## config.mk

```make
export PLATFORM = asap7
export DESIGN_NAME = sar_search_flat
export DESIGN_NICKNAME = d
export VERILOG_FILES = /design/src/rtl/sar_search_pkg.sv /design/src/rtl/sar_search_if.sv /design/src/rtl/sar_search.sv /design/src/flat_wrapper.sv
export SDC_FILE = /design/constraint.sdc
export NUM_CORES = 1
export LEC_CHECK = 0
export BUFFER_PORTS_ARGS = -buffer_cell BUFx2_ASAP7_75t_R
export CORE_AREA = 1.5 1.5 7.9 8.1
export CORNER = TC
export CTS_BUF_LIST = BUFx4_ASAP7_75t_R
export DETAILED_ROUTE_END_ITERATION = 8
export DIE_AREA = 0 0 9.4 9.6
export PLACE_DENSITY_LB_ADDON = 0.2
export SYNTH_ARGS = -nofsm -noshare
export SYNTH_HDL_FRONTEND = slang
export SYNTH_SLANG_ARGS = --single-unit
```

## constraint.sdc

```tcl
# times in ps, capacitances in fF
create_clock -name clk -period 490 [get_ports clk]
set_input_delay 98 -clock clk [delete_from_list [all_inputs] [get_ports clk]]
set_output_delay 98 -clock clk [all_outputs]
set_load 0.5 [all_outputs]
```

## src/rtl/sar_search_pkg.sv

```systemverilog
// Shared definitions for the successive-approximation search controller:
// FSM state encodings and the {aeb,agb,alb} comparator codes.
package sar_pkg;

    localparam logic [1:0] ST_IDLE   = 2'd0;
    localparam logic [1:0] ST_SETTLE = 2'd1;
    localparam logic [1:0] ST_SAMPLE = 2'd2;
    localparam logic [1:0] ST_DONE   = 2'd3;

    localparam logic [2:0] CMP_EQ = 3'b100;
    localparam logic [2:0] CMP_GT = 3'b010;
    localparam logic [2:0] CMP_LT = 3'b001;

    localparam int unsigned CMP_LAT_MAX = 3;

    function automatic logic cmp_is_one_hot(input logic [2:0] code);
        return (code == CMP_EQ) || (code == CMP_GT) || (code == CMP_LT);
    endfunction

endpackage

```

## src/rtl/sar_search_if.sv

```systemverilog
// Request/result and comparator signals of the SAR search controller.
// The controller takes the slave side; the requester/comparator the master side.
interface sar_search_if #(
    parameter int WIDTH = 4
);
    logic             start;
    logic [WIDTH-1:0] trial;
    logic             cmp_aeb;
    logic             cmp_agb;
    logic             cmp_alb;
    logic             busy;
    logic             done;
    logic [WIDTH-1:0] result;
    logic             found_exact;
    logic             err;

    modport slave (
        input  start, cmp_aeb, cmp_agb, cmp_alb,
        output trial, busy, done, result, found_exact, err
    );

    modport master (
        output start, cmp_aeb, cmp_agb, cmp_alb,
        input  trial, busy, done, result, found_exact, err
    );
endinterface

```

## src/rtl/sar_search.sv

```systemverilog
// Successive-approximation controller: drives the comparator B operand with
// acc|mask trials, MSB first, and converges on the largest value <= A.
module sar_search
    import sar_pkg::*;
#(
    parameter int WIDTH      = 4,
    parameter int CMP_LAT    = 0,
    parameter int EARLY_EXIT = 1
) (
    input  logic         clk,
    input  logic         reset,
    sar_search_if.slave  sar
);

    localparam logic [1:0]       LAT_LOAD  = (CMP_LAT > 0) ? 2'(CMP_LAT - 1) : 2'd0;
    localparam logic [1:0]       ST_TRIAL  = (CMP_LAT > 0) ? ST_SETTLE : ST_SAMPLE;
    localparam logic [WIDTH-1:0] MASK_INIT = {1'b1, {(WIDTH-1){1'b0}}};

    logic [1:0]       r_state;
    logic [1:0]       w_state_next;
    logic [WIDTH-1:0] r_acc;
    logic [WIDTH-1:0] r_mask;
    logic [1:0]       r_cnt;
    logic [WIDTH-1:0] r_result;
    logic             r_found;
    logic             r_err;

    logic [2:0]       w_code;
    logic             w_one_hot;
    logic             w_keep;
    logic             w_eq;
    logic             w_exit;
    logic             w_last;
    logic [WIDTH-1:0] w_acc_sample;
    logic [WIDTH-1:0] w_mask_shift;

    // Invalid codes fall through to the alb path: the trial bit is dropped.
    assign w_code       = {sar.cmp_aeb, sar.cmp_agb, sar.cmp_alb};
    assign w_one_hot    = cmp_is_one_hot(w_code);
    assign w_eq         = (w_code == CMP_EQ);
    assign w_keep       = w_eq || (w_code == CMP_GT);
    assign w_acc_sample = w_keep ? (r_acc | r_mask) : r_acc;
    assign w_mask_shift = r_mask >> 1;
    assign w_exit       = (EARLY_EXIT != 0) && w_eq;
    assign w_last       = (w_mask_shift == '0);

    // NOTE: sequential state uses non-blocking assignments so every register
    // samples pre-edge values regardless of process ordering.
    always_ff @(posedge clk) begin
        if (reset) r_state <= ST_IDLE;
        else       r_state <= w_state_next;
    end

    // NOTE: default assignment first so no path through the case infers a latch.
    always_comb begin
        w_state_next = r_state;
        case (r_state)
            ST_IDLE:   if (sar.start) w_state_next = ST_TRIAL;
            ST_SETTLE: if (r_cnt == 2'd0) w_state_next = ST_SAMPLE;
            ST_SAMPLE: w_state_next = (w_exit || w_last) ? ST_DONE : ST_TRIAL;
            default:   w_state_next = ST_IDLE;
        endcase
    end

    always_ff @(posedge clk) begin
        if (reset) begin
            r_acc    <= '0;
            r_mask   <= '0;
            r_cnt    <= 2'd0;
            r_result <= '0;
            r_found  <= 1'b0;
            r_err    <= 1'b0;
        end else begin
            case (r_state)
                ST_IDLE: begin
                    if (sar.start) begin
                        r_acc   <= '0;
                        r_mask  <= MASK_INIT;
                        r_cnt   <= LAT_LOAD;
                        r_found <= 1'b0;
                        r_err   <= 1'b0;
                    end
                end
                ST_SETTLE: begin
                    if (r_cnt != 2'd0) r_cnt <= r_cnt - 2'd1;
                end
                ST_SAMPLE: begin
                    r_acc  <= w_acc_sample;
                    r_mask <= w_mask_shift;
                    r_cnt  <= LAT_LOAD;
                    if (w_eq)       r_found  <= 1'b1;
                    if (!w_one_hot) r_err    <= 1'b1;
                    if (w_exit || w_last) r_result <= w_acc_sample;
                end
                default: begin
                    r_mask <= '0;
                end
            endcase
        end
    end

    always_comb begin
        sar.trial = '0;
        sar.busy  = (r_state != ST_IDLE);
        sar.done  = (r_state == ST_DONE);
        if (r_state == ST_SETTLE || r_state == ST_SAMPLE) sar.trial = r_acc | r_mask;
    end

    assign sar.result      = r_result;
    assign sar.found_exact = r_found;
    assign sar.err         = r_err;

endmodule

```

## src/flat_wrapper.sv

```systemverilog
// flat-port wrapper written by rule: the top's interface ports become plain ports
module sar_search_flat import sar_pkg::*;
#(
    parameter int WIDTH      = 4,
    parameter int CMP_LAT    = 0,
    parameter int EARLY_EXIT = 1
)
  (clk, reset, sar_start, sar_cmp_aeb, sar_cmp_agb, sar_cmp_alb, sar_trial, sar_busy, sar_done, sar_result, sar_found_exact, sar_err);
  sar_search_if #(.WIDTH(WIDTH)) sar_i ();
  input  logic clk;
  input  logic reset;
  input wire logic [$bits(sar_i.start)-1:0] sar_start;
  input wire logic [$bits(sar_i.cmp_aeb)-1:0] sar_cmp_aeb;
  input wire logic [$bits(sar_i.cmp_agb)-1:0] sar_cmp_agb;
  input wire logic [$bits(sar_i.cmp_alb)-1:0] sar_cmp_alb;
  output wire logic [$bits(sar_i.trial)-1:0] sar_trial;
  output wire logic [$bits(sar_i.busy)-1:0] sar_busy;
  output wire logic [$bits(sar_i.done)-1:0] sar_done;
  output wire logic [$bits(sar_i.result)-1:0] sar_result;
  output wire logic [$bits(sar_i.found_exact)-1:0] sar_found_exact;
  output wire logic [$bits(sar_i.err)-1:0] sar_err;
  assign sar_i.start = sar_start;
  assign sar_i.cmp_aeb = sar_cmp_aeb;
  assign sar_i.cmp_agb = sar_cmp_agb;
  assign sar_i.cmp_alb = sar_cmp_alb;
  assign sar_trial = sar_i.trial;
  assign sar_busy = sar_i.busy;
  assign sar_done = sar_i.done;
  assign sar_result = sar_i.result;
  assign sar_found_exact = sar_i.found_exact;
  assign sar_err = sar_i.err;
  sar_search #(.WIDTH(WIDTH), .CMP_LAT(CMP_LAT), .EARLY_EXIT(EARLY_EXIT)) u_core (.clk(clk), .reset(reset), .sar(sar_i));
endmodule
```

After elaboration in Yosys (flattened, before gate mapping)
Cells that the tools add are included.
Storage, ports and cells
  register bits after elaboration: 18
  input bits: 6
  output and inout bits: 12
  word-level logic and storage cells: 57
Operators by class
  eq/ne operators: 11
  $add $sub $neg: 1
  reductions and logical operators: 18
  muxes and demuxes: 18
  bitwise logic cells: 2
Operators by type and width (count)
  $mux W4: 4
  $pmux W2 S3: 2
  $pmux W4 S3: 1
  $reduce_and A3 Y1: 3
  $mux W2: 4
  $pmux W4 S2: 1
  $reduce_and A2 Y1: 4
  $ne A2 B1 Y1 const B: 3
  $reduce_bool A2 Y1: 3
  $eq A2 B2 Y1 const B: 2
  $logic_not A2 Y1: 2
  $logic_not A4 Y1: 1
  $logic_or A1 B1 Y1: 4
  $mux W1: 4
  $ne A2 B2 Y1 const B: 2
  $or A4 B4 Y4: 1
  $pmux W1 S2: 2
  $eq A3 B1 Y1 const B: 1
  $eq A3 B2 Y1 const B: 1
  $eq A3 B3 Y1 const B: 1
  $reduce_bool A3 Y1: 1
  $eq A2 B1 Y1 const B: 1
  $sub A2 B1 Y2 const B: 1
  $not A1 Y1: 1

Logic depth before layout (Yosys ltp)
Gate-level depths: netlist (run 1).
  depth after elaboration: 5
  mapped depth: 5
  gate-level depth less buffers: 4

Worst setup path before layout (run 1)
OpenSTA, ideal clock, no wires.
  kind: register -> output
  from: reg u_core.r_state[0]
  to: out sar_trial[0]
  slack: 231.5 ps
  stages on the path, launching flop included: 4
  buffers on the path: 1
  data arrival time: 160.5 ps
  cell sequence: DFFHQNx1 > BUFx3 > XNOR2x2 > AOI21x1
On the way
  longest elaborated chain between the ends: 3
  elaborated cells on any way between the ends: 4
RTL lines
  from (decl): line sar_search.sv:19  | logic [1:0] r_state;
  from (signal assigned): line sar_search.sv:51  | else r_state <= w_state_next;
  $eq A2 B1 Y1 / $eq A2 B2 Y1 (equally long branches): line sar_search.sv:106  | if (r_state == ST_SETTLE || r_state == ST_SAMPLE) sar.trial = r_acc | r_mask;
  $logic_or A1 B1 Y1 (*): line sar_search.sv:106
  $mux W4 (*): line sar_search.sv:106
  to (decl): line flat_wrapper.sv:16  | output wire logic [$bits(sar_i.trial)-1:0] sar_trial;
Every way passes the cells marked *; elsewhere a longest branch is shown, timed or not.

Worst setup path in the final report (run 1)
Same ends and word-level chain as after synthesis.

==> run_results.csv, run 1 <==
group,metric,value,unit
status,status,"finished clean",
drt,wirelength,235,um
clock_network,postCtsHoldBufs,0,
die,floorplan.die_area,90.2,um2
global_routing,grt.total_usage,3.46,%
drt,num_vias,875,
drt,drt_pre_antenna_iters,3,
die,ios,18,
worst_setup_path,cpLargestDelayFamily,"flip-flops",
timing,whs,58.4,ps
worst_setup_path,crit_arrival,250,ps
worst_setup_path,cp_slowest_cell,"DFFHQNx1_ASAP7_75t_R",
die,initial_core_util,32.6,%
synthesis,syn-num-nets,104,
power,power_leakage,12.9,nW
min_path,whs_path_depth,1,
clock_network,cts.repair.resized,0,
place,place.gp.congestion,0.478,
drt,final_antenna_net_count,0,
power,netSwitchingFraction,27.3,%
drt,avgRoutedWirePerCell,1.44,um
clock_network,htree_num_levels,1,
global_routing,global_route.overflow_total,0,
timing,fin_setup_tns,0,ps
place,postPlaceCellArea,15.8,um2
layout,layout_common_cells,"DFFHQNx1_ASAP7_75t_R (18), BUFx2_ASAP7_75t_R (17), INVx1_ASAP7_75t_R (9)",
synthesis,count_of_cell_types_in_the_netlist,25,
timing,layout_worst_path_cycle_share,71.1,%
synthesis,synth.top_cell.area_share,39.0,%
timing,finalHoldViolCount,0,
die,die-height,9.60,um
power,power.ir.vdd_worst,0.00120,V
die,chipWidth,9.40,um
worst_setup_path,worstRegToRegCells,4,
clock_network,clk_root_buffer_cell,"BUFx4_ASAP7_75t_R",
layout,fill_cells,211,
layout,post_route_cells_drive_above_1_share,40.0,%
timing,final.setup_skew,2.73,ps
die,floorplan.rows,24,
min_path,min_to,"u_core.sar.result[3]",
clock_network,cts_setup_buffers,0,
drt,via_per_inst,5.37,
layout,insertedDiodeCount,0,
min_path,min_path_type,"flip-flop to flip-flop",
place,preCtsSetupSlack,197,ps
worst_setup_path,r2r_setup_slack,263,ps
worst_setup_path,worstReg2RegStart,"u_core.r_state[0]",
die,core,41.3,um2
synthesis,ys_ff_latch,18,
worst_setup_path,path_cells,"XNOR2x2, AOI21x1, BUFx2",
clock_network,cts-buffers-inserted,3,
power,p_per_area,5590,nW/um2
power,cell_internal_pwr,65.5,uW
timing,grt_setup_unrepaired,"no",
worst_setup_path,end_kind,"output pin",
synthesis,post_synth_inst_count,98,
timing,postLayoutSetupSlackWorst,142,ps
worst_setup_path,worstSetupPathType,"flip-flop to output pin",
worst_setup_path,critical_path.max_stage_delay,102,ps
clock_network,clkTransAtPathRegs,19,ps
job,max_cap_viol_count,0,
global_routing,grt_max_degree,14,
layout,areaGrowthSynthToFinish,19.8,%
place,io_buffer_count,17,
timing,timing.slew.headroom,63.8,%
power,power_switching,24.6,uW
synthesis,yosysWarningCount,1,
clock_network,cts_num_sinks,18,
worst_setup_path,rr_endpoint,"u_core.r_mask[1]",
layout,final-instance-count-excl-fill,163,
place,placed_instance_count,160,
power,power,90.1,uW
synthesis,synth_sequential_area_ratio,39.0,%
layout,final_core_util,39.1,%
clock_network,tritoncts_clock_tree,"built",
layout,mostFrequentLayoutCell,"DFFHQNx1_ASAP7_75t_R",
synthesis,synth_area_leaders,"DFFHQNx1_ASAP7_75t_R (39%), AOI211x1_ASAP7_75t_R (6.5%), AOI21x1_ASAP7_75t_R (6.1%)",
clock_network,max-clock-path-buffers,2,
worst_setup_path,worstPathRequired,392,ps
drt,drt_drc_violations_left,0,
synthesis,syn_area_per_cell,0.137,um2
place,hpwl,191,um
synthesis,cell_type_contributing_the_most_total_cell_area_after_synthesis,"DFFHQNx1_ASAP7_75t_R",
timing,report.final.setup_viol,0,
timing,fmax,2.87,GHz
worst_setup_path,setup.worst_path.start_class,"flip-flop",
min_path,min_from,"u_core.sar.result[3]",
clock_network,insertion_delay,51,ps
drt,drc_marker_count_from_the_first_detailed_route_iteration,17,
global_routing,grt_pass1_vias,868,
layout,finish.instance_area,16.1,um2
synthesis,synth_area,13.5,um2
worst_setup_path,path_max_fanout,13,
global_routing,grt_pass1_wl,399,um
power,clockPowerShare,26.3,%
layout,final_net_count,123,
timing,maxSlewViolCount,0,
power,combinational_share_of_power,18.8,%
timing,period_needed,348,ps
worst_setup_path,critical_path.n_buffers_inverters,1,
power,pwr-share-seq,55.0,%
timing,worst_slew_pin_slew,116,ps
[flip-flops by register name (all words and copies together) (netlist names)]
signal / flops
u_core.sar.err: 1
u_core.r_state: 2
u_core.r_acc: 4
u_core.sar.found_exact: 1
u_core.sar.result: 4
u_core.r_mask: 4
u_core.r_cnt: 2
[cells by family after synthesis]
| group | synth area share [%] |
|---|---|
| AO/OA/AOI/OAI | 29.5 |
| XOR/XNOR | 3.58 |
| buffers and inverters | 7.37 |
| flip-flops | 39.0 |
| AND/OR/NAND/NOR | 20.6 |
[synthesized netlist by cell type]
master / count
INVx4_ASAP7_75t_R: 1
OA211x2_ASAP7_75t_R: 2
AO21x1_ASAP7_75t_R: 5
INVx1_ASAP7_75t_R: 9
AND2x2_ASAP7_75t_R: 6
BUFx3_ASAP7_75t_R: 1
AO221x1_ASAP7_75t_R: 4
AND4x1_ASAP7_75t_R: 4
INVx2_ASAP7_75t_R: 4
BUFx4f_ASAP7_75t_R: 1
BUFx2_ASAP7_75t_R: 1
AO32x2_ASAP7_75t_R: 1
AND2x4_ASAP7_75t_R: 1
DFFHQNx1_ASAP7_75t_R: 18
AOI21x1_ASAP7_75t_R: 7
OAI22x1_ASAP7_75t_R: 4
OR2x2_ASAP7_75t_R: 3
NOR2x1_ASAP7_75t_R: 3
NAND2x2_ASAP7_75t_R: 2
OA21x2_ASAP7_75t_R: 3
OR3x1_ASAP7_75t_R: 6
XNOR2x2_ASAP7_75t_R: 3
AND3x1_ASAP7_75t_R: 2
NAND2x1_ASAP7_75t_R: 2
AOI211x1_ASAP7_75t_R: 5
[worst max path at each step]
stage              endpoint  depth (start not counted)         startpoint
2_1_floorplan  sar_trial[0]                          3  u_core.r_state[0]
3_3_place_gp   sar_trial[1]                          3  u_core.r_state[0]
3_5_place_dp   sar_trial[2]                          3  u_core.r_state[0]
4_1_cts        sar_trial[2]                          3  u_core.r_state[0]
5_1_grt        sar_trial[1]                          3  u_core.r_state[0]
6_report       sar_trial[0]                          3  u_core.r_state[0]
[power by group through the flow]
stage               Sequential [mW]  Combinational [mW]  Clock, mW
floorplan                    0.0496              0.0145          0
global placement             0.0513              0.0171          0
detailed placement           0.0513              0.0171          0
CTS                          0.0496              0.0172     0.0242
global route                 0.0497              0.0180     0.0254
finish                       0.0495              0.0169     0.0237
[layout make-up]
class | instances | area, um2 | area share, %
Tap cell | 48 | 1.40 | 8.68
Timing Repair Buffer | 17 | 1.24 | 7.69
Sequential cell | 18 | 5.25 | 32.5
Clock buffer | 3 | 0.306 | 1.90
Multi-Input combinational cell | 63 | 7.22 | 44.8
Inverter | 14 | 0.714 | 4.43
[metal layers]
metal	wire length [um]	global-route usage [%]	part of all wire, %
M4	15	1.81	6.4
M6	0	0	0
M5	9	1.20	3.8
M7	0	0	0
M2	103	7.34	44
M3	106	6.54	45
(Power assumes the default switching activity.)
==> run 2, diff against run 1 <==
- clock period: 490 -> 280 ps (I/O delays scaled with it)
==> run_results.csv, run 2 (same netlist as run 1, synthesis figures left out) <==
group,metric,value,unit
layout,fill_cells,212,
timing,grt_setup_unrepaired,"no",
die,initial_core_util,32.6,%
clock_network,clkTransAtPathRegs,20,ps
global_routing,grt.total_usage,3.63,%
global_routing,global_route.overflow_total,0,
drt,num_vias,932,
drt,drt_pre_antenna_iters,2,
job,max_cap_viol_count,0,
global_routing,grt_pass1_wl,416,um
clock_network,postCtsHoldBufs,0,
drt,via_per_inst,5.65,
timing,worst_slew_pin_slew,70.4,ps
place,preCtsSetupSlack,67.2,ps
drt,drt_drc_violations_left,0,
timing,maxSlewViolCount,0,
power,clockPowerShare,26.5,%
timing,period_needed,251,ps
min_path,min_from,"reset",
worst_setup_path,worstReg2RegStart,"u_core.r_state[0]",
power,netSwitchingFraction,27.9,%
timing,report.final.setup_viol,0,
place,place.gp.congestion,0.477,
power,power.ir.vdd_worst,0.00178,V
drt,m3RoutedLength,117,um
timing,final.setup_skew,2.28,ps
clock_network,cts-buffers-inserted,3,
drt,m2Wirelength,105,um
worst_setup_path,r2r_setup_slack,70,ps
global_routing,grt_pass1_vias,892,
clock_network,insertion_delay,51,ps
worst_setup_path,rr_endpoint,"u_core.r_mask[1]",
die,die-height,9.60,um
worst_setup_path,setup.worst_path.start_class,"flip-flop",
layout,areaGrowthSynthToFinish,21.1,%
timing,postLayoutSetupSlackWorst,29.1,ps
worst_setup_path,path_max_fanout,4,
clock_network,tritoncts_clock_tree,"built",
layout,multi_input_comb_area,7.22,um2
layout,finish.instance_area,16.3,um2
drt,wirelength,250,um
power,combinational_share_of_power,21.0,%
global_routing,grt_max_degree,13,
drt,route.m4.wl,19,um
layout,insertedDiodeCount,0,
die,core,41.3,um2
power,cell_internal_pwr,115,uW
min_path,min_to,"u_core.r_state[0]",
timing,fmax,3.99,GHz
die,floorplan.rows,24,
worst_setup_path,end_kind,"output pin",
drt,avgRoutedWirePerCell,1.52,um
power,p_per_area,9810,nW/um2
power,power_leakage,13.2,nW
min_path,whs_path_depth,2,
min_path,min_path_type,"input pin to flip-flop",
clock_network,htree_num_levels,1,
layout,post_route_cells_drive_above_1_share,41.0,%
drt,drc_marker_count_from_the_first_detailed_route_iteration,15,
timing,fin_setup_tns,0,ps
layout,layout_common_cells,"DFFHQNx1_ASAP7_75t_R (18), BUFx2_ASAP7_75t_R (17), INVx1_ASAP7_75t_R (9)",
clock_network,clk_root_buffer_cell,"BUFx4_ASAP7_75t_R",
die,ios,18,
worst_setup_path,worstSetupPathType,"flip-flop to output pin",
worst_setup_path,crit_arrival,195,ps
layout,final_net_count,125,
worst_setup_path,worstRegToRegCells,5,
status,status,"finished clean",
worst_setup_path,worstPathRequired,224,ps
clock_network,cts.repair.resized,0,
clock_network,cts_setup_buffers,0,
place,postPlaceCellArea,16.0,um2
clock_network,cts_num_sinks,18,
place,io_buffer_count,17,
clock_network,max-clock-path-buffers,2,
layout,mostFrequentLayoutCell,"DFFHQNx1_ASAP7_75t_R",
layout,final_core_util,39.5,%
power,power_switching,44.7,uW
timing,finalHoldViolCount,0,
timing,timing.slew.headroom,78.0,%
layout,layout.area.seq,5.25,um2
power,pwr-share-seq,52.5,%
die,chipWidth,9.40,um
die,floorplan.die_area,90.2,um2
place,hpwl,197,um
drt,final_antenna_net_count,0,
timing,layout_worst_path_cycle_share,89.6,%
run 2: cell count changes in the layout (fill, tap and decap cells not counted), sizes merged:
cell,previous run,this run
BUF,20,22
run 2: routing by layer:
layer | share of wire (%) | GRT usage [%]
M2 | 42 | 7.82
M3 | 47 | 7.11
M4 | 7.6 | 1.63
M5 | 2.8 | 1.06
M6 | 0 | 0
M7 | 0 | 0
run 2: final cells by class:
class | instances | share of cell area, %
clock buffer | 3 | 1.88
sequential | 18 | 32.2
multi-input combinational | 63 | 44.3
inverter | 14 | 4.38
timing repair buffer | 19 | 8.68
tap | 48 | 8.59
run 2: worst max-delay path, stage by stage, from the launching register on:
cell,delay (ps)
DFFHQNx1_ASAP7_75t_R,59
XNOR2x2_ASAP7_75t_R,48
AOI21x1_ASAP7_75t_R,17
BUFx2_ASAP7_75t_R,20
run 2: power by group through the flow:
stage	combinational, mW	sequential [mW]	clock (mW)
after floorplan	0.0254	0.0868	0
after global placement	0.0338	0.0870	0
after detailed placement	0.0340	0.0870	0
after CTS	0.0341	0.0840	0.0428
after global routing	0.0355	0.0841	0.0448
final	0.0336	0.0839	0.0424
run 2: how the worst max path moves through the flow:
| stage | from | endpoint | slack (ps) | cells after the start |
|---|---|---|---|---|
| global placement | u_core.r_state[0] | u_core.r_mask[2] | 68 | 5 |
| global route | u_core.r_state[1] | sar_trial[1] | 24 | 3 |
| finish | u_core.r_state[1] | sar_trial[3] | 29 | 3 |
| detailed placement | sar_cmp_aeb | u_core.r_acc[0] | 67 | 5 |
| floorplan | u_core.r_state[0] | sar_trial[0] | 63 | 3 |
| CTS | u_core.r_state[1] | sar_trial[3] | 27 | 3 |
run 2: stage by stage:
step           hold WS [ps]  power, mW  cells
2_1_floorplan          55.3      0.112     98
3_3_place_gp           57.3      0.121    162
3_5_place_dp           58.4      0.121    162
4_1_cts                34.6      0.161    165
5_1_grt                35.5      0.164    165
6_report               35.3      0.160    165
==> run 3, diff against run 2 <==
- CELL_PAD_IN_SITES_DETAIL_PLACEMENT: unset -> 0
- CELL_PAD_IN_SITES_GLOBAL_PLACEMENT: unset -> 1
- clock period: 280 -> 250 ps (I/O delays scaled with it)
==> run_results.csv, run 3 (same netlist as run 1, synthesis figures left out) <==
group,metric,value,unit
die,initial_core_util,32.6,%
global_routing,grt_pass1_wl,420,um
power,power,179,uW
worst_setup_path,cpLargestDelayFamily,"flip-flops",
timing,maxSlewViolCount,0,
clock_network,cts-buffers-inserted,3,
timing,worst_slew_pin_slew,70.0,ps
drt,route.top_layer_used,"M5",
clock_network,clk_root_buffer_cell,"BUFx4_ASAP7_75t_R",
drt,route.m4.wl,15,um
worst_setup_path,setup.worst_path.start_class,"flip-flop",
timing,postLayoutSetupSlackWorst,4.02,ps
timing,report.final.setup_viol,0,
die,core,41.3,um2
timing,finalHoldViolCount,0,
place,preCtsSetupSlack,40.6,ps
layout,final_net_count,125,
min_path,min_path_type,"input pin to flip-flop",
clock_network,max-clock-path-buffers,2,
place,postPlaceCellArea,16.0,um2
job,max_cap_viol_count,0,
global_routing,global_route.overflow_total,0,
timing,timing.slew.headroom,78.1,%
worst_setup_path,worstSetupPathType,"flip-flop to output pin",
drt,wirelength,258,um
layout,post_route_cells_drive_above_1_share,41.0,%
drt,num_vias,939,
die,floorplan.rows,24,
worst_setup_path,critical_path.n_buffers_inverters,1,
clock_network,clkTransAtPathRegs,20,ps
drt,final_antenna_net_count,0,
worst_setup_path,cp_slowest_cell,"DFFHQNx1_ASAP7_75t_R",
drt,drc_marker_count_from_the_first_detailed_route_iteration,8,
worst_setup_path,end_kind,"output pin",
layout,layout_common_cells,"DFFHQNx1_ASAP7_75t_R (18), BUFx2_ASAP7_75t_R (14), INVx1_ASAP7_75t_R (9)",
die,ios,18,
global_routing,grt.total_usage,3.74,%
status,status,"finished clean",
drt,drt_pre_antenna_iters,4,
place,hpwl,202,um
clock_network,tritoncts_clock_tree,"built",
power,power.ir.vdd_worst,0.00187,V
power,power_leakage,13.4,nW
timing,final.setup_skew,2.24,ps
drt,via_per_inst,5.69,
worst_setup_path,path_cells,"XNOR2x2, AOI21x1, BUFx3",
timing,layout_worst_path_cycle_share,98.4,%
timing,grt_setup_unrepaired,"yes",
drt,drt_drc_violations_left,0,
drt,m3RoutedLength,119,um
place,place.gp.congestion,0.480,
clock_network,insertion_delay,51,ps
worst_setup_path,r2r_setup_slack,41,ps
place,io_buffer_count,17,
die,die-height,9.60,um
clock_network,cts_num_sinks,18,
clock_network,cts_setup_buffers,0,
layout,areaGrowthSynthToFinish,21.5,%
layout,mostFrequentLayoutCell,"DFFHQNx1_ASAP7_75t_R",
timing,period_needed,246,ps
clock_network,htree_num_levels,1,
power,p_per_area,11000,nW/um2
timing,fmax,4.07,GHz
worst_setup_path,worstPathRequired,200,ps
worst_setup_path,path_max_fanout,4,
global_routing,grt_pass1_vias,931,
layout,insertedDiodeCount,0,
drt,avgRoutedWirePerCell,1.56,um
drt,m2Wirelength,107,um
layout,finish.instance_area,16.3,um2
worst_setup_path,crit_arrival,196,ps
die,chipWidth,9.40,um
die,floorplan.die_area,90.2,um2
global_routing,grt_max_degree,13,
worst_setup_path,critical_path.max_stage_delay,59,ps
## run 3: changes by cell type in the layout (fill, tap and decap cells not counted)
| cell | delta |
|---|---|
| BUFx2_ASAP7_75t_R | -3 |
| BUFx3_ASAP7_75t_R | +3 |
## run 3: worst paths after layout
kind	from	endpoint	depth (start not counted)
worst max register to register	u_core.r_state[0]	u_core.r_mask[0]	5
worst max-delay path	u_core.r_state[1]	sar_trial[3]	3
worst min-delay path	reset	u_core.r_state[0]	2
worst min register to register	u_core.r_cnt[1]	u_core.r_cnt[1]	1
## run 3: layout make-up
| type | count | area, um2 |
|---|---|---|
| fillers | 222 | 24.9 |
| multi-input cells | 63 | 7.22 |
| flip-flops and latches | 18 | 5.25 |
| repair buffers | 19 | 1.46 |
| well taps | 48 | 1.40 |
| inverters | 14 | 0.714 |
| clock buffers | 3 | 0.306 |
## run 3: where the power goes
group,switching (mW),total (mW),internal [mW]
clock network,0.0254,0.0473,0.0219
registers,0.00342,0.0941,0.0907
logic,0.0211,0.0378,0.0167
## run 3: per-stage QoR
step | TNS [ps] | util [%] | hold slack, ps | cells
after CTS | 0 | 39.5 | 27.6 | 165
after floorplan | 0 | - | 55.3 | 98
after global routing | -2.42 | 39.6 | 30.6 | 165
final | 0 | 39.6 | 28.1 | 165
after detailed placement | 0 | 38.7 | 58.4 | 162
after global placement | 0 | 38.7 | 58.0 | 162
## run 3: metal layers
| layer | up-vias | track usage [%] |
|---|---|---|
| M6 | 0 | 0 |
| M3 | 37 | 7.36 |
| M2 | 503 | 7.38 |
| M7 | - | 0 |
| M5 | 0 | 1.88 |
| M4 | 16 | 1.63 |
| M1 | 383 | - |
## run 3: timing repair
action | 4_1_cts | 5_1_grt
hold buffers | 0 | 0
gates resized for setup | 0 | 3
endpoints found under the setup margin | 0 | 3
